`src/rtl/bpsk_demodulator.sv`:
```
// bpsk_demodulator: correlates received BPSK samples against a reference sine,
// decides one bit per symbol and packs the bits MSB first into data words.
module bpsk_demodulator #(
  parameter int SAMPLE_NUMBER = 256,
  parameter int SAMPLE_WIDTH  = 12,
  parameter int DATA_WIDTH    = 12
) (
  input  logic                             clk,
  input  logic                             arstn,
  input  logic                             en,
  input  logic signed [SAMPLE_WIDTH-1:0]   signal_in,
  input  logic signed [SAMPLE_WIDTH-1:0]   sin_in,
  output logic [$clog2(SAMPLE_NUMBER)-1:0] cnt_out,
  output logic                             bit_out,
  output logic                             bit_valid,
  output logic [DATA_WIDTH-1:0]            data_out,
  output logic                             data_valid
);
  localparam int CW = $clog2(SAMPLE_NUMBER);
  localparam int PW = 2 * SAMPLE_WIDTH;
  localparam int AW = PW + CW;
  localparam int BW = DATA_WIDTH > 1 ? $clog2(DATA_WIDTH) : 1;
  logic signed [PW-1:0] product;
  logic signed [AW-1:0] acc, sum;
  logic [BW-1:0] bit_cnt;
  logic [DATA_WIDTH-1:0] shift, word;
  logic last, dec;
  always_comb begin
    product = PW'(signal_in) * PW'(sin_in);
    // sample 0 starts a fresh correlation, dropping the previous symbol
    sum = (cnt_out == '0 ? '0 : acc) + AW'(product);
    last = cnt_out == CW'(SAMPLE_NUMBER - 1);
    dec = ~sum[AW-1];
    word = (shift << 1) | DATA_WIDTH'(dec);
  end
  always_ff @(posedge clk or negedge arstn) begin
    if (!arstn) begin
      cnt_out    <= '0;
      acc        <= '0;
      bit_cnt    <= '0;
      shift      <= '0;
      bit_out    <= 1'b0;
      bit_valid  <= 1'b0;
      data_out   <= '0;
      data_valid <= 1'b0;
    end else begin
      bit_valid  <= 1'b0;
      data_valid <= 1'b0;
      if (en) begin
        cnt_out <= cnt_out + 1'b1;
        acc     <= sum;
        if (last) begin
          bit_out   <= dec;
          bit_valid <= 1'b1;
          shift     <= word;
          if (bit_cnt == BW'(DATA_WIDTH - 1)) begin
            bit_cnt    <= '0;
            data_out   <= word;
            data_valid <= 1'b1;
          end else begin
            bit_cnt <= bit_cnt + 1'b1;
          end
        end
      end
    end
  end
endmodule

```
`config.mk`:
```
export PLATFORM = ihp-sg13g2
export DESIGN_NAME = bpsk_demodulator
export DESIGN_NICKNAME = d
export VERILOG_FILES = /design/src/rtl/bpsk_demodulator.sv
export SDC_FILE = /design/constraint.sdc
export NUM_CORES = 1
export LEC_CHECK = 0
export ABC_AREA = 1
export CAP_MARGIN = 20
export CORE_MARGIN = 18
export CORE_UTILIZATION = 50
export DETAILED_ROUTE_END_ITERATION = 7
export DONT_BUFFER_PORTS = 1
export PLACE_DENSITY = 0.77
export RECOVER_POWER = 100
export SKIP_CTS_REPAIR_TIMING = 1
export SLEW_MARGIN = 5
export SYNTH_ARGS = -nofsm -noshare
export SYNTH_HDL_FRONTEND = slang
export SYNTH_SLANG_ARGS = --single-unit
```
`constraint.sdc`:
```
create_clock -name clk -period 10.2 [get_ports clk]
set_input_delay 2.04 -clock clk [delete_from_list [all_inputs] [get_ports clk]]
set_output_delay 2.04 -clock clk [all_outputs]
set_load 0.01 [all_outputs]
```
==> results.toml, run 1 <==
[run_status]
status = "finished with violations"
violations = "max-fanout violations"

[cts]
clk_latency_ns = 0.29
cts_tree = "done"
clk_pin_slew_ns = 0.03
clock_path_buffers = 2
htreeDepth = 4
cts_made_buffers = 17
cts_root_buf = "buf_8"
cts_sinks = 69

[logic_synthesis]
syn_area_sq_um = 18800
ys.flop_type = "dfrbpq_1"
synth_nets = 1667
seq_area_frac_synth_pct = 18.0
synth_cell_types = 33
yosys_warnings = 1
synth_seq_cells = 69
syn_area_per_cell_sq_um = 11.5
synth_cells = 1640

[timing]
drv_fanout = 1
worstMarginPinSlew_ns = 0.483
clock_skew_ns = 0.00787
holdWs_ns = 0.287
slew_violations = 0
setup-tns-final_ns = 0
hold_violations = 0
period_share_pct = 59.3
grt_setup_unrepaired = "no"
slew_headroom_pct = 80.8
timing.fmax_mhz = 165
finalSetupViolCount = 0
post-route-min-period_ns = 6.05

[route]
vias = 8937
wire_per_inst_microns = 17.4
antenna_left = 0
drc = 0
drtPass1Iterations = 4
vias_per_cell = 5.55
first_iter_violations = 396
routed_wl_mm = 28.0

[final_layout]
mostFrequentLayoutCells = "360 x nand2_1, 197 x xnor2_1, 184 x inv_1"
num-fill-cells = 2288
layout.nets = 1628
antenna_cells = 0
drive_gt1_share_pct = 5.40
multi_input_area_sq_um = 13200
seq_area_sq_um = 3380
final_common_cell = "nand2_1"
finalNonFillerCells = 1610
area_delta_synth_final_pct = -1.88

[min_path]
hold_path.class = "reg2reg"
hp-start = "acc[9]"

[global_routing]
first_global_vias = 8918
grt_overflow = 0
grt_max_degree = 70
grt_use_metal3_pct = 12.0
grt_usage_pct = 7.13
grt_pass1_wl_mm = 47.6
use_metal2_pct = 17.0
antenna_found_initial = 0
top_usage_layer = "Metal2"
grtUsagemetal4_pct = 0.0414

[worst_setup_path]
crit_slowest_cell = "nor2_1"
required_ns = 10.37
cpPeakStageDelay_ns = 0.22
critPathLaunch = "signal_in[3]"
worstPathMaxFanout = 13
cp.arrival_ns = 6.22
r2r_slack_ns = 5.78
critPathCaptureType = "flip-flop"
start_kind = "input pin"
critical_path_class = "in2reg"
cp_common_cell = "nand2_1"
r2r-start = "cnt_out[7]"

[floorplan]
die_w_microns = 230
fp.coreArea_sq_um = 37300
start_util_pct = 50.4
ios = 50
tapCellCount = 0
die_y_microns = 230
row_count = 51
die_area_sq_um = 52800

[placement]
gp_congestion = 0.497
dp_cells = 1582
port_buffers = 0
place_hpwl_mm = 23.2

[run]
drv_cap = 0
-- logic make-up after synthesis --
kind of cell | count (synthesis) | synth area share [%]
compound gates | 220 | 11.4
xor+xnor | 315 | 24.3
buf+inv | 251 | 11.7
flops | 69 | 18.0
mux | 1 | 0.0965
simple gates | 784 | 34.5
-- sequential cells by signal, summed over array words and instances (netlist names) --
signal and cells:
data_valid 1, bit_cnt 4, bit_valid 1, cnt_out 8
shift 11, data_out 12, acc 32
-- worst max-delay path: cells and delay by family --
family / cells / cell delay [ns]
AOI/OAI and AO/OA: 3 / 0.32
xor gates and xnor gates: 2 / 0.29
buffers and inverters: 2 / 0.11
and+or+nand+nor: 45 / 3.47
-- worst paths after layout --
| check | endpoint | depth (start not counted) |
|---|---|---|
| worst max-delay path | shift[0] | 52 |
| worst min-delay path | acc[9] | 2 |
| worst max register to register | shift[0] | 46 |
| worst min register to register | acc[9] | 2 |
| max in group asynchronous | acc[30] | 0 |
| min in group asynchronous | acc[1] | 0 |
-- layer usage --
layer | routed length, microns | part of all wire, %
Metal2 | 14700 | 53
Metal3 | 12600 | 45
Metal4 | 701 | 2.5
Metal5 | 0 | 0
-- cell usage after synthesis (6+ instances only) --
cell	number	share of area, %
buf_16	8	1.9
xnor2_1	197	15
nor2_2	6	0.35
xor2_1	118	9.1
a22oi_1	12	0.69
buf_1	26	1.0
nand2_1	348	13
buf_2	14	0.68
a21o_1	31	2.1
dfrbpq_1	69	18
nor2_1	134	5.2
and2_1	33	1.6
nor3_1	10	0.48
buf_8	19	2.4
nor2b_2	9	0.61
nand3b_1	10	0.68
nand2_2	53	3.1
inv_1	173	5.0
nand3_1	60	2.9
nor2b_1	53	2.6
nand2b_2	9	0.69
or2_1	12	0.58
nand4_1	7	0.41
buf_4	7	0.54
o21ai_1	69	3.3
nand2b_1	38	1.8
a21oi_1	106	5.1
-- cell type report --
class	count	share of cell area, %
clock inverter	11	0.325
inverter	177	5.30
multi-input combinational	1320	71.4
sequential	69	18.3
timing repair buffer	16	0.630
clock buffer	17	4.06
-- through the flow --
stage	util (%)	setup WS (ns)	instance area (sq um)
CTS	49.6	4.17	18500
global placement	47.4	4.06	17700
global route	49.5	3.53	18400
finish	49.5	4.15	18400
detailed placement	47.4	3.87	17700
floorplan	-	4.32	18800
Power of run 1 is not shown: default switching activity piles up to over one toggle a cycle in this logic, so the estimate is an artifact.
==> run 2, diff against run 1 <==
PLACE_DENSITY = 0.8   (was 0.77)
clock period = 4.9 ns   (was 10.2 ns; I/O delays follow)
==> results.toml, run 2 (synthesized netlist as in run 1, its figures left out) <==
[final_layout]
layout.nets = 1667
regMostFlops = "acc"
largest_reg_flops = 32
num-fill-cells = 2258
drive_gt1_share_pct = 7.10
final_area_sq_um = 18900
area_delta_synth_final_pct = 0.319
antenna_cells = 0
final_common_cell = "nand2_1"
finalNonFillerCells = 1649
largest_registers = "acc: 32 flops, data_out: 12 flops, shift: 11 flops"
mostFrequentLayoutCells = "340 x nand2_1, 197 x xnor2_1, 184 x inv_1"

[run_status]
violations = "max-fanout violations"
status = "finished with violations"

[floorplan]
die_area_sq_um = 52800
row_count = 51
tapCellCount = 0
ios = 50
die_w_microns = 230
start_util_pct = 50.4
fp.coreArea_sq_um = 37300
die_y_microns = 230

[worst_setup_path]
r2r_slack_ns = 0.84
crit_slowest_cell = "xor2_1"
start_kind = "input pin"
cp.arrival_ns = 4.85
reg2reg_depth = 48
critPathCaptureType = "flip-flop"
cp_common_cell = "nand2_2"
required_ns = 5.07
cpPeakStageDelay_ns = 0.18
worstPathMaxFanout = 12
critical_path_class = "in2reg"
reg2reg_to = "shift[0]"
r2r-start = "cnt_out[7]"

[min_path]
hold_path_depth = 1
hp-start = "bit_cnt[3]"
hold_path.class = "reg2reg"
whs_endpoint = "bit_cnt[3]"

[run]
drv_cap = 0

[timing]
period_share_pct = 95.5
hold_violations = 0
clock_skew_ns = 0.00586
worstMarginPinSlew_ns = 0.335
slew_violations = 0
holdWs_ns = 0.288
timing.fmax_mhz = 214
slew_headroom_pct = 86.6
finalSetupViolCount = 0
drv_fanout = 1
grt_setup_unrepaired = "yes"
post-route-min-period_ns = 4.68

[route]
antenna_left = 0
wire_per_inst_microns = 17.3
vias_per_cell = 5.61
routed_wl_mm = 28.5
vias = 9245
first_iter_violations = 374
drtPass1Iterations = 4
drc = 0

[placement]
place_hpwl_mm = 23.3
gp_congestion = 0.491
dpl-instance-area_sq_um = 17900
dp_cells = 1603
port_buffers = 0

[cts]
cts_sinks = 69
clk_latency_ns = 0.29
cts_tree = "done"
htreeDepth = 4
clock_path_buffers = 2
cts_root_buf = "buf_8"
cts_made_buffers = 17
clk_pin_slew_ns = 0.03

[global_routing]
grt_usage_pct = 7.13
grt_max_degree = 70
grt_pass1_wl_mm = 47.9
antenna_found_initial = 0
grt_overflow = 0
first_global_vias = 8950
run 2: cell count changes in the layout (fill, tap and decap cells not counted):
cell / change
a21oi_1: -2
a21oi_2: +2
buf_1: +33
buf_2: +4
buf_8: +2
nand2_1: -20
nand2_2: +20
nor2_1: -2
nor2_2: +2
run 2: worst max path at each step:
stage,start,to,slack [ns],cells after the start
floorplan,signal_in[3],data_out[0],0.08,48
global placement,signal_in[0],data_out[0],0.05,38
detailed placement,signal_in[2],shift[0],-0.18,40
CTS,signal_in[2],data_out[0],0.14,40
global route,signal_in[4],data_out[0],-0.17,53
finish,sin_in[4],shift[0],0.22,43
run 2: final cells by class:
cell class                 instances  area [sq um]  area share, %
multi-input combinational       1320         13300           70.3
sequential                        69          3380           17.9
inverter                         177           978           5.19
clock buffer                      17           749           3.97
timing repair buffer              55           439           2.33
clock inverter                    11          59.9          0.318
run 2: stage by stage:
step | setup slack, ns | util, % | setup TNS, ns
CTS | 0.143 | 50.1 | 0
floorplan | 0.0787 | - | 0
detailed placement | -0.175 | 47.9 | -0.604
finish | 0.221 | 50.6 | 0
global placement | 0.0502 | 47.9 | 0
global route | -0.169 | 50.6 | -0.652
run 2: worst max-delay path: cells and delay by family:
family | cells | cell delay, ns
xor gates and xnor gates | 3 | 0.45
and+or+nand+nor | 37 | 2.94
AOI/OAI and AO/OA | 3 | 0.46
run 2: metal layers:
| layer | GRT usage [%] | wire, microns | up-vias |
|---|---|---|---|
| Metal4 | 0.124 | 834 | 0 |
| Metal5 | 0 | 0 | - |
| Metal2 | 17.4 | 15300 | 3970 |
| Metal3 | 11.6 | 12400 | 163 |
| Metal1 | - | - | 5112 |
Power of run 2 is left out for the same reason.
